File: config.mk
export PLATFORM = ihp-sg13g2
export DESIGN_NAME = uart_tx_buf
export DESIGN_NICKNAME = d
export VERILOG_FILES = /design/src/rtl/uart_pkg.sv /design/src/rtl/byte_fifo.sv /design/src/rtl/uart_tx_buf.sv
export SDC_FILE = /design/constraint.sdc
export NUM_CORES = 1
export LEC_CHECK = 0
export ABC_AREA = 1
export BUFFER_PORTS_ARGS = -buffer_cell sg13g2_buf_2
export CAP_MARGIN = 10
export CELL_PAD_IN_SITES_DETAIL_PLACEMENT = 1
export CELL_PAD_IN_SITES_GLOBAL_PLACEMENT = 1
export CORE_ASPECT_RATIO = 1.1
export CORE_MARGIN = 20
export CORE_UTILIZATION = 55
export CTS_BUF_LIST = sg13g2_buf_4
export CTS_CLUSTER_SIZE = 4
export DETAILED_ROUTE_END_ITERATION = 8
export HOLD_SLACK_MARGIN = 0.15
export PLACE_DENSITY_LB_ADDON = 0.1
export SETUP_SLACK_MARGIN = 0.15
export SYNTH_ARGS = -nofsm -noshare
export SYNTH_HDL_FRONTEND = slang
export SYNTH_SLANG_ARGS = --single-unit
export TNS_END_PERCENT = 20
File: constraint.sdc
create_clock -name clk -period 2.32 [get_ports clk]
set_clock_uncertainty 0.1 [all_clocks]
set_input_delay 0.232 -clock clk [delete_from_list [all_inputs] [get_ports clk]]
set_output_delay 0.232 -clock clk [all_outputs]
set_load 0.05 [all_outputs]
File: src/rtl/uart_pkg.sv
// Shared types and constants for the buffered UART transmitter.
// Build option: UART_TX_PARITY_EN adds an even-parity bit to every frame.
package uart_pkg;

  localparam int   UART_DATA_BITS   = 8;
  localparam logic UART_IDLE_LEVEL  = 1'b1;
  localparam int   IO_ERR_W         = 5;
  localparam int   IO_ERR_PROTO_BIT = 0;

`ifdef UART_TX_PARITY_EN
  typedef enum logic [2:0] {
    TX_IDLE,
    TX_START,
    TX_DATA,
    TX_PARITY,
    TX_STOP
  } tx_state_e;
`else
  typedef enum logic [2:0] {
    TX_IDLE,
    TX_START,
    TX_DATA,
    TX_STOP
  } tx_state_e;
`endif

  function automatic logic evenParity(input logic [UART_DATA_BITS-1:0] d);
    return ^d;
  endfunction

endpackage

File: src/rtl/byte_fifo.sv
// Synchronous byte FIFO with registered storage and a combinational head output.
// Pointers carry one extra wrap bit so that full and empty are distinguishable.
module byte_fifo
  import uart_pkg::*;
#(
  parameter int DEPTH = 16
) (
  input  logic                      clk,
  input  logic                      rst,
  input  logic                      i_push,
  input  logic [UART_DATA_BITS-1:0] i_data,
  input  logic                      i_pop,
  output logic [UART_DATA_BITS-1:0] o_data,
  output logic [$clog2(DEPTH):0]    o_count,
  output logic                      o_full,
  output logic                      o_empty
);

  localparam int AW = $clog2(DEPTH);

  logic [UART_DATA_BITS-1:0] r_mem [DEPTH];
  logic [AW:0]               r_wptr;
  logic [AW:0]               r_rptr;
  logic                      w_doPush;
  logic                      w_doPop;

  assign o_count  = r_wptr - r_rptr;
  assign o_full   = (o_count == (AW+1)'(DEPTH));
  assign o_empty  = (r_wptr == r_rptr);
  assign o_data   = r_mem[r_rptr[AW-1:0]];
  assign w_doPush = i_push && !o_full;
  assign w_doPop  = i_pop && !o_empty;

  always_ff @(posedge clk) begin
    if (rst) begin
      r_wptr <= '0;
      r_rptr <= '0;
    end else begin
      if (w_doPush) r_wptr <= r_wptr + 1'b1;
      if (w_doPop)  r_rptr <= r_rptr + 1'b1;
    end
  end

  // Storage is not reset; the pointers alone define what is valid.
  always_ff @(posedge clk) begin
    if (w_doPush) r_mem[r_wptr[AW-1:0]] <= i_data;
  end

endmodule

File: src/rtl/uart_tx_buf.sv
// Buffered 8N1 UART transmitter: bytes from the core are queued, then framed LSB first.
// Build option: UART_TX_PARITY_EN inserts an even-parity bit between bit 7 and stop.
module uart_tx_buf
  import uart_pkg::*;
#(
  parameter int CLK_PER_BIT = 868,
  parameter int DEPTH       = 16
) (
  input  logic                      clk,
  input  logic                      rst,
  input  logic [UART_DATA_BITS-1:0] in_data,
  input  logic                      in_vld,
  output logic                      in_rdy,
  output logic                      txd,
  output logic                      busy,
  output logic [$clog2(DEPTH):0]    count,
  output logic [IO_ERR_W-1:0]       err
);

  localparam int TW = $clog2(CLK_PER_BIT);

  tx_state_e                 r_state;
  logic [TW-1:0]             r_timer;
  logic [2:0]                r_bitIdx;
  logic [UART_DATA_BITS-1:0] r_shift;
  logic                      r_txd;
  logic                      r_blocked;
  logic                      r_protoErr;
`ifdef UART_TX_PARITY_EN
  logic                      r_parity;
`endif

  logic                      w_push;
  logic                      w_pop;
  logic                      w_full;
  logic                      w_empty;
  logic                      w_bitDone;
  logic [UART_DATA_BITS-1:0] w_head;

  assign in_rdy    = ~rst && ~w_full;
  assign w_push    = in_vld && in_rdy;
  assign w_bitDone = (r_timer == TW'(CLK_PER_BIT - 1));
  // The FSM only sees bytes already counted, so a same-edge push into an empty FIFO waits one cycle.
  assign w_pop     = !w_empty && ((r_state == TX_IDLE) || (r_state == TX_STOP && w_bitDone));
  assign busy      = (r_state != TX_IDLE) || !w_empty;
  assign txd       = r_txd;

  byte_fifo #(.DEPTH(DEPTH)) u_fifo (
    .clk     (clk),
    .rst     (rst),
    .i_push  (w_push),
    .i_data  (in_data),
    .i_pop   (w_pop),
    .o_data  (w_head),
    .o_count (count),
    .o_full  (w_full),
    .o_empty (w_empty)
  );

  always_ff @(posedge clk) begin
    if (rst) begin
      r_state  <= TX_IDLE;
      r_timer  <= '0;
      r_bitIdx <= '0;
      r_shift  <= '0;
      r_txd    <= UART_IDLE_LEVEL;
`ifdef UART_TX_PARITY_EN
      r_parity <= 1'b0;
`endif
    end else begin
      case (r_state)
        TX_IDLE: begin
          r_txd <= UART_IDLE_LEVEL;
          if (w_pop) begin
            r_shift  <= w_head;
            r_txd    <= 1'b0;
            r_timer  <= '0;
            r_state  <= TX_START;
`ifdef UART_TX_PARITY_EN
            r_parity <= evenParity(w_head);
`endif
          end
        end
        TX_START: begin
          if (w_bitDone) begin
            r_timer  <= '0;
            r_bitIdx <= '0;
            r_txd    <= r_shift[0];
            r_state  <= TX_DATA;
          end else begin
            r_timer <= r_timer + 1'b1;
          end
        end
        TX_DATA: begin
          if (w_bitDone) begin
            r_timer <= '0;
            if (r_bitIdx == 3'(UART_DATA_BITS - 1)) begin
`ifdef UART_TX_PARITY_EN
              r_txd   <= r_parity;
              r_state <= TX_PARITY;
`else
              r_txd   <= UART_IDLE_LEVEL;
              r_state <= TX_STOP;
`endif
            end else begin
              r_shift  <= r_shift >> 1;
              r_txd    <= r_shift[1];
              r_bitIdx <= r_bitIdx + 1'b1;
            end
          end else begin
            r_timer <= r_timer + 1'b1;
          end
        end
`ifdef UART_TX_PARITY_EN
        TX_PARITY: begin
          if (w_bitDone) begin
            r_timer <= '0;
            r_txd   <= UART_IDLE_LEVEL;
            r_state <= TX_STOP;
          end else begin
            r_timer <= r_timer + 1'b1;
          end
        end
`endif
        TX_STOP: begin
          if (w_bitDone) begin
            r_timer <= '0;
            // Chain straight into the next start bit when more data is queued.
            if (w_pop) begin
              r_shift  <= w_head;
              r_txd    <= 1'b0;
              r_state  <= TX_START;
`ifdef UART_TX_PARITY_EN
              r_parity <= evenParity(w_head);
`endif
            end else begin
              r_txd   <= UART_IDLE_LEVEL;
              r_state <= TX_IDLE;
            end
          end else begin
            r_timer <= r_timer + 1'b1;
          end
        end
        default: begin
          r_txd   <= UART_IDLE_LEVEL;
          r_state <= TX_IDLE;
        end
      endcase
    end
  end

  // A byte offered while blocked and then withdrawn without a handshake is a protocol error.
  always_ff @(posedge clk) begin
    if (rst) begin
      r_blocked  <= 1'b0;
      r_protoErr <= 1'b0;
    end else begin
      r_blocked <= in_vld && !in_rdy;
      if (r_blocked && !in_vld) r_protoErr <= 1'b1;
    end
  end

  always_comb begin
    err                   = '0;
    err[IO_ERR_PROTO_BIT] = r_protoErr;
  end

endmodule

==> impl_metrics.csv, run 1 <==
group,metric,value,unit
timing,setup_viol,0,
finish,utilization,62.0,%
finish,drive_gt1_share,21.6,%
flow_run,drv_cap,0,
clock_tree,cts_tree,"done",
worst_setup_path,slowest_stage,"dfrbpq_1",
synth,synth_cells,1136,
floorplan,start_util,56.3,%
power_and_ir_drop,p_int,5660,µW
route,routed-wl-metal3,15.9,mm
power_and_ir_drop,total_power,7620,µW
synth,synthFlopType,"dfrbpq_1",
grt,overflow,0,
grt,grt_usage,10.4,%
floorplan,taps,0,
timing,hold_ws,0.183,ns
route,wire_per_inst,26.2,µm
clock_tree,path_clk_slew,0.05,ns
route,routed-wl-metal4,1.05,mm
route,vias,7646,
timing,drv_slew,0,
placed_design,gp_congestion,0.530,
worst_setup_path,worstPathRequired,1.99,ns
worst_setup_path,worstSetupEndpointType,"output port",
synth,yosys_warnings,1,
worst_setup_path,path_cells,"inv_4 > nand2_2 > a21oi_2 > nand2_2 > nand3_1 > nand2_1 > nand2_1 > nand3_1 > buf_2 > buf_1 > nand2_1 > inv_1 > buf_2",
power_and_ir_drop,power_density,403,nW/µm²
power_and_ir_drop,vdd_ir_drop_max,5370,µV
synth,syn-cell-area,17200,µm²
clock_tree,clock_sinks,168,
finish,multiInputGateArea,7460,µm²
synth,ys_types,33,
grt,grt_pass1_wl,55.9,mm
placed_design,io_buffer_count,19,
worst_setup_path,start_kind,"flop",
route,wl_metal2,18.9,mm
synth,yosysSeqAreaShare,48.0,%
synth,ys_ff_latch,168,
synth,synth_area_per_cell,15.1,µm²
grt,antenna_found_initial,0,
min_path,holdPathStages,4,
clock_tree,cts_root_buf,"buf_4",
worst_setup_path,path_class,"reg -> out",
timing,fin_crit,2.03,ns
route,via_per_inst,5.59,
grt,grt_pass1_vias,8118,
power_and_ir_drop,power_frac_comb,20.8,%
worst_setup_path,crit_arrival,1.69,ns
finish,fillers,2105,
timing,fmax,0.493,GHz
min_path,hold_class,"in -> reg",
worst_setup_path,path_common_cell,"nand2_1",
finish,finalNonFillerCells,1367,
timing,hold_viol,0,
timing,maxSlewHeadroom,75.4,%
power_and_ir_drop,leakage,0.668,µW
clock_tree,numCtsBuffers,49,
timing,finalCritPeriodShare,87.3,%
floorplan,rows,48,
clock_tree,htreeDepth,5,
placed_design,dp_cells,1300,
finish,regArea,8230,µm²
power_and_ir_drop,seqPwrFrac,59.1,%
finish,syn_to_final_growth,10.2,%
route,drtAntennaViolNets,0,
floorplan,dieArea,46900,µm²
outcome,violations,"max-fanout violations",
synth,synth_commonest_cells,"nand2_1 (237), nand2_2 (197), dfrbpq_1 (168), nand3_1 (85), nand2b_1 (62)",
floorplan,io_pins,24,
timing,fanout_violations,1,
clock_tree,cts_max_path_buffers,3,
timing,worstMarginPinSlew,0.618,ns
synth,synth.area.top_cells,"dfrbpq_1 (48%), nand2_2 (13%), nand2_1 (10%)",
outcome,status,"finished, violations left",
route,first_pass_iters,4,
synth,synthMostInstantiatedCell,"nand2_1",
synth,synth_top_area_share,48.0,%
placed_design,dpl.hpwl,27.4,mm
power_and_ir_drop,p_clk_share,20.1,%
synth,yosysTopAreaCell,"dfrbpq_1",
timing,fin_setup_tns,0,ns
finish,num-nets-final,1372,
floorplan,die_width,208,µm
worst_setup_path,slowest_delay,0.26,ns
timing,rsz0062_at_grt,"true",
floorplan,fp.dieH,225,µm
route,drt-total-wl,35.9,mm
worst_setup_path,reg2regPathDepth,13,
power_and_ir_drop,p_sw,1960,µW
route,drtIter0Drc,403,
finish,antenna_cells,0,
floorplan,design.core.area,30500,µm²
route,drc,0,
worst_setup_path,worstPathMaxFanout,8,
grt,grt_max_degree,17,
clock_tree,clock_latency,0.40,ns
power_and_ir_drop,switching_share,25.8,%
kinds of logic after synthesis:
logic type / after synthesis / share of synthesized area, %
flip-flops: 168 / 48.0
XOR/XNOR: 11 / 0.931
other: 2 / 0.0846
AND/OR/NAND/NOR: 672 / 35.4
buffers and inverters: 155 / 8.48
AO/OA/AOI/OAI: 128 / 7.18
power by group through the flow:
stage               registers (µW)  clock network [µW]  logic (µW)
global placement              4540                   0        1510
global route                  4520                1700        1760
floorplan                     4500                   0        1170
CTS                           4500                1540        1580
detailed placement            4550                   0        1550
finish                        4500                1530        1590
final cells by class:
class	instances	share of cell area, %
clock buffers	49	3.76
multi-input cells	811	39.5
flip-flops and latches	168	43.6
repair buffers	102	4.56
tie cells	172	6.61
inverters	57	1.80
clock inverters	8	0.230
metrics by stage:
step	setup WS, ns	area (µm²)
after CTS	0.193	18900
after global routing	0.135	18900
after global placement	0.373	18000
after detailed placement	0.258	18000
final	0.294	18900
after floorplan	0.634	18400
flip-flops by register name (all words and copies together) (netlist names), named ones only:
register / count
u_fifo.r_mem: 128
r_blocked: 1
r_shift: 8
r_timer: 10
txd: 1
r_bitIdx: 3
r_protoErr: 1
r_state: 2
u_fifo.r_wptr: 5
u_fifo.r_rptr: 5
layer usage:
layer,GRT usage [%],vias to the layer above,part of all wire (%)
Metal4,0.270,2,2.9
Metal2,25.6,3506,53
Metal5,0,-,0.086
Metal1,-,4001,-
Metal3,16.8,137,44
cell usage in the layout (no fill, tap or decap), drive strengths merged:
master | synthesis | routed
nor2 | 40 | 40
nand4 | 17 | 17
nor4 | 2 | 2
tiehi | 1 | 168
dfrbpq | 168 | 168
xor2 | 7 | 7
nor3 | 9 | 9
and3 | 1 | 1
nand2b | 62 | 62
xnor2 | 4 | 4
tielo | 1 | 4
a21oi | 62 | 62
o21ai | 47 | 47
nand3 | 85 | 85
nand2 | 434 | 434
a21o | 9 | 9
a22oi | 6 | 6
nor2b | 20 | 20
and2 | 2 | 2
dlygate4sd3 | 0 | 9
buf | 98 | 142
inv | 57 | 65
a221oi | 4 | 4
critical path: cells and delay by family, from the launching register on:
kind / cells / cell delay (ns)
flip-flops: 1 / 0.26
AO/OA/AOI/OAI: 1 / 0.07
buffers and inverters: 5 / 0.52
AND/OR/NAND/NOR: 7 / 0.44
final timing paths:
kind | from | to | slack (ns)
max | u_fifo.r_wptr[1] | in_rdy | 0.29
max reg2reg | u_fifo.r_wptr[1] | u_fifo.r_mem[11][6] | 0.38
min reg2reg | r_protoErr | r_protoErr | 0.19
min | in_data[6] | u_fifo.r_mem[9][6] | 0.18
timing repair:
| action | in CTS | in global routing |
|---|---|---|
| endpoints found under the hold margin | 50 | 0 |
| endpoints found under the setup margin | 1 | 42 |
| resized for setup | 0 | 3 |
| hold buffers | 9 | 0 |
| pin swaps | 1 | 0 |
| setup buffers | 1 | 0 |
No activity file was read; power rests on OpenSTA's default activity.
==> run 2, diff against run 1 <==
--- a/config.mk
+++ b/config.mk
@@ -12,7 +12,7 @@
 export CELL_PAD_IN_SITES_GLOBAL_PLACEMENT = 1
 export CORE_ASPECT_RATIO = 1.1
 export CORE_MARGIN = 20
-export CORE_UTILIZATION = 55
+export CORE_UTILIZATION = 47
 export CTS_BUF_LIST = sg13g2_buf_4
 export CTS_CLUSTER_SIZE = 4
 export DETAILED_ROUTE_END_ITERATION = 8
==> constraint.sdc (replaced) <==
create_clock -name clk -period 2.2 [get_ports clk]
set_clock_uncertainty 0.1 [all_clocks]
set_input_delay 0.22 -clock clk [delete_from_list [all_inputs] [get_ports clk]]
set_output_delay 0.22 -clock clk [all_outputs]
set_load 0.05 [all_outputs]
==> run 2 against run 1 <==
Effect of this change:
- the flow still finishes with violations (max-fanout violations)
- core utilization decreased by 7.8 points
- final area increased by 2.5%
- via count grew 0.86%
- cell count increased by 1.7%
- global-route usage decreased by 1.2 points
==> impl_metrics.csv, run 2 (synthesis gave the netlist of run 1 again) <==
group,metric,value,unit
floorplan,design.core.area,35800,µm²
worst_setup_path,slowest_stage,"nand3_1",
route,drt-total-wl,36.7,mm
clock_tree,cts_tree,"done",
finish,final_cell_mix,"nand2_1 (236), nand2_2 (198), tiehi (168)",
placed_design,dp_cells,1298,
grt,overflow,0,
placed_design,io_buffer_count,19,
timing,fmax,0.489,GHz
min_path,hold_class,"reg -> reg",
placed_design,dpl.hpwl,27.7,mm
power_and_ir_drop,leakage,0.985,µW
finish,syn_to_final_growth,12.9,%
floorplan,io_pins,24,
finish,finalNonFillerCells,1390,
clock_tree,htreeDepth,5,
outcome,violations,"max-fanout violations",
timing,fanout_violations,1,
finish,drive_gt1_share,23.3,%
power_and_ir_drop,vdd_ir_drop_max,7920,µV
floorplan,rows,52,
finish,multiInputGateArea,7470,µm²
power_and_ir_drop,total_power,8060,µW
worst_setup_path,worstPathMaxFanout,6,
grt,grt_max_degree,17,
route,drtIter0Drc,351,
worst_setup_path,path_cells,"inv_1 > nand2_1 > nand2_1 > nor4_2 > nand3_1 > buf_1 > nand2_1 > inv_1 > buf_2",
timing,finalCritPeriodShare,93.0,%
timing,fin_crit,2.05,ns
finish,regArea,8240,µm²
route,drc,0,
clock_tree,cts_max_path_buffers,3,
timing,drv_slew,0,
clock_tree,path_clk_slew,0.04,ns
flow_run,drv_cap,0,
outcome,status,"finished, violations left",
floorplan,die_width,222,µm
timing,hold_ws,0.184,ns
placed_design,dpl_worst_slack,0.117,ns
clock_tree,numCtsBuffers,49,
floorplan,dieArea,53400,µm²
power_and_ir_drop,power_density,416,nW/µm²
timing,worstMarginPinSlew,0.560,ns
worst_setup_path,slowest_delay,0.25,ns
grt,antenna_found_initial,0,
worst_setup_path,worstSetupEndpointType,"output port",
finish,fillers,2469,
clock_tree,clock_sinks,168,
worst_setup_path,path_common_cell,"nand2_1",
finish,antenna_cells,0,
worst_setup_path,crit_arrival,1.73,ns
finish,layout_commonest_cell,"nand2_1",
finish,num-nets-final,1395,
worst_setup_path,path_class,"reg -> out",
placed_design,place_area,18000,µm²
timing,maxSlewHeadroom,77.6,%
route,vias,7712,
finish,final_area,19400,µm²
worst_setup_path,start_kind,"flop",
grt,grt_usage,9.22,%
finish,largest_reg_flops,128,
clock_tree,cts_root_buf,"buf_4",
route,drtAntennaViolNets,0,
floorplan,taps,0,
clock_tree,clock_latency,0.41,ns
route,first_pass_iters,5,
timing,hold_viol,0,
floorplan,start_util,48.0,%
worst_setup_path,worstPathRequired,1.88,ns
timing,setup_viol,0,
placed_design,gp_congestion,0.474,
floorplan,fp.dieH,240,µm
timing,rsz0062_at_grt,"true",
grt,grt_pass1_vias,8102,
route,via_per_inst,5.55,
timing,finalWorstSetupSlack,0.154,ns
route,wire_per_inst,26.4,µm
grt,grt_pass1_wl,56.0,mm
==> run 2: report_power, final <==
| group | total, µW | internal [µW] | switching, µW |
|---|---|---|---|
| logic | 1720 | 568 | 1150 |
| clock network | 1610 | 826 | 783 |
| registers | 4740 | 4600 | 139 |
| total | 8060 | 5990 | 2070 |
==> run 2: timing repair <==
action | in CTS | in global routing
setup buffers | 7 | 18
pin swaps | 1 | 11
endpoints found under the hold margin | 69 | 0
gates resized for setup | 1 | 8
hold buffers | 10 | 0
cloned | 0 | 0
setup endpoints to repair | 34 | 115
==> run 2: cell type report <==
type | count | share of cell area, %
repair buffers | 125 | 6.80
clock inverters | 8 | 0.225
flip-flops and latches | 168 | 42.5
tie cells | 172 | 6.44
inverters | 57 | 1.77
multi-input cells | 811 | 38.6
clock buffers | 49 | 3.67
==> run 2: path summary, 6_finish.rpt <==
kind                          from             endpoint  slack [ns]  cells past startpoint
setup / recovery  u_fifo.r_rptr[3]               in_rdy        0.15                      9
hold reg to reg         r_protoErr           r_protoErr        0.18                      2
setup reg to reg  u_fifo.r_wptr[0]  u_fifo.r_mem[12][3]        0.27                     11
hold / removal          r_protoErr           r_protoErr        0.18                      2
==> run 2: stage by stage <==
step / utilization [%] / TNS, ns
after global placement: 50.3 / 0
after global routing: 54.2 / -0.0142
after CTS: 53.2 / 0
final: 54.2 / 0
after floorplan: - / 0
after detailed placement: 50.3 / 0
==> run 2: layer usage <==
metal / global-route usage, % / vias up / wire length, µm
Metal5: 0 / - / 0
Metal4: 0.179 / 0 / 785
Metal3: 14.2 / 113 / 15700
Metal2: 23.5 / 3551 / 20200
Metal1: - / 4048 / -
==> run 2: critical path, delay by kind of cell, from the launching register on <==
| kind | cells | cell delay [ns] |
|---|---|---|
| buf+inv | 4 | 0.42 |
| flops | 1 | 0.22 |
| simple gates | 5 | 0.70 |
==> run 3, diff against run 2 <==
--- a/config.mk
+++ b/config.mk
@@ -18,6 +18,7 @@
 export DETAILED_ROUTE_END_ITERATION = 8
 export HOLD_SLACK_MARGIN = 0.15
 export PLACE_DENSITY_LB_ADDON = 0.1
+export RECOVER_POWER = 100
 export SETUP_SLACK_MARGIN = 0.15
 export SYNTH_ARGS = -nofsm -noshare
 export SYNTH_HDL_FRONTEND = slang
==> run 3 against run 2 <==
Effect of this change:
- first-iteration DRC count grew 1.7%
- the run still ends with max-fanout violations unresolved
- die area is the same
- cell count is the same
- clock-buffer cell count is the same
==> impl_metrics.csv, run 3 (synthesis gave the netlist of run 1 again) <==
group,metric,value,unit
outcome,status,"finished, violations left",
outcome,violations,"max-fanout violations",
route,drtIter0Drc,357,
route,routed-wl-metal3,15.7,mm
timing,fin_setup_tns,0,ns
finish,drive_gt1_share,23.0,%
worst_setup_path,worstPathMaxFanout,6,
timing,drv_slew,0,
finish,layout_commonest_cell,"nand2_1",
finish,final_cell_mix,"nand2_1 (236), nand2_2 (198), tiehi (168)",
timing,finalCritPeriodShare,93.1,%
grt,grt_max_degree,17,
timing,maxSlewHeadroom,77.6,%
finish,largest_reg_flops,128,
floorplan,design.core.area,35800,µm²
floorplan,fp.dieH,240,µm
flow_run,drv_cap,0,
grt,grt_pass1_vias,8102,
grt,antenna_found_initial,0,
finish,antenna_cells,0,
clock_tree,clock_sinks,168,
route,vias,7709,
grt,grt_pass1_wl,56.0,mm
timing,rsz0062_at_grt,"true",
floorplan,start_util,48.0,%
grt,overflow,0,
power_and_ir_drop,leakage,0.986,µW
route,first_pass_iters,5,
floorplan,io_pins,24,
placed_design,dpl.hpwl,27.7,mm
clock_tree,clock_latency,0.41,ns
finish,num-nets-final,1395,
worst_setup_path,crit_arrival,1.73,ns
timing,worstMarginPinSlew,0.560,ns
route,wl_metal2,20.2,mm
clock_tree,htreeDepth,5,
route,drc,0,
route,drtAntennaViolNets,0,
power_and_ir_drop,vdd_ir_drop_max,7920,µV
worst_setup_path,worstReg2RegStart,"u_fifo.r_wptr[0]",
clock_tree,cts_tree,"done",
route,routed-wl-metal4,813,µm
route,wire_per_inst,26.4,µm
power_and_ir_drop,total_power,8050,µW
finish,final_area,19400,µm²
clock_tree,numCtsBuffers,49,
timing,setup_viol,0,
finish,fillers,2467,
floorplan,taps,0,
power_and_ir_drop,power_density,416,nW/µm²
clock_tree,cts_max_path_buffers,3,
floorplan,rows,52,
timing,fin_crit,2.05,ns
route,drt-total-wl,36.6,mm
route,via_per_inst,5.55,
worst_setup_path,start_kind,"flop",
timing,hold_viol,0,
timing,fanout_violations,1,
worst_setup_path,critPathLaunch,"u_fifo.r_rptr[3]",
placed_design,gp_congestion,0.474,
worst_setup_path,path_class,"reg -> out",
finish,syn_to_final_growth,12.8,%
worst_setup_path,worstPathRequired,1.88,ns
timing,fmax,0.488,GHz
min_path,min_from,"r_protoErr",
placed_design,place_area,18000,µm²
clock_tree,path_clk_slew,0.04,ns
clock_tree,cts_root_buf,"buf_4",
min_path,hold_class,"reg -> reg",
grt,grt_usage,9.22,%
floorplan,die_width,222,µm
placed_design,io_buffer_count,19,
floorplan,dieArea,53400,µm²
worst_setup_path,worstSetupEndpointType,"output port",
-- run 3: final cells by class --
| cell class | instances | area, µm² | share of cell area [%] |
|---|---|---|---|
| clock inverter | 8 | 43.5 | 0.225 |
| multi-input combinational | 811 | 7460 | 38.6 |
| tie | 172 | 1250 | 6.45 |
| timing repair buffer | 125 | 1310 | 6.78 |
| clock buffer | 49 | 711 | 3.67 |
| inverter | 57 | 343 | 1.77 |
| sequential | 168 | 8240 | 42.5 |
-- run 3: final timing paths --
| kind | to | slack [ns] | cells past startpoint |
|---|---|---|---|
| worst max-delay path | in_rdy | 0.15 | 9 |
| worst min-delay path | r_protoErr | 0.18 | 2 |
| worst max register to register | u_fifo.r_mem[12][3] | 0.27 | 11 |
| worst min register to register | r_protoErr | 0.18 | 2 |
-- run 3: timing repair --
action / 4_1_cts / 5_1_grt
setup buffers: 7 / 18
hold buffers: 10 / 0
endpoints found under the hold margin: 69 / 0
setup endpoints to repair: 34 / 115
gates resized for setup: 1 / 8
pin swaps: 1 / 11
-- run 3: layer usage --
metal   share of wire (%)  vias to the layer above  GRT usage (%)
Metal5                  0                        -              0
Metal1                  -                     4048              -
Metal2                 55                     3542           23.5
Metal4                2.2                        0          0.179
Metal3                 43                      119           14.2
-- run 3: worst max-delay path, stage by stage, from the launching register on --
cell,delay (ns)
dfrbpq_1,0.22
inv_1,0.07
nand2_1,0.08
nand2_1,0.11
nor4_2,0.20
nand3_1,0.25
buf_1,0.19
nand2_1,0.06
inv_1,0.03
buf_2,0.13
-- run 3: per-stage QoR --
step | cells | util, % | hold slack [ns] | setup slack, ns
4_1_cts | 1372 | 53.2 | 0.189 | 0.118
3_5_place_dp | 1298 | 50.3 | 0.178 | 0.117
6_report | 1390 | 54.1 | 0.183 | 0.152
3_3_place_gp | 1298 | 50.3 | 0.181 | 0.219
2_1_floorplan | 1306 | - | 0.160 | 0.514
5_1_grt | 1390 | 54.1 | 0.213 | -0.0141
-- run 3: power by group --
part           total (µW)  switching, µW  internal (µW)
combinational        1710           1140            562
clock                1610            783            826
sequential           4740            139           4600
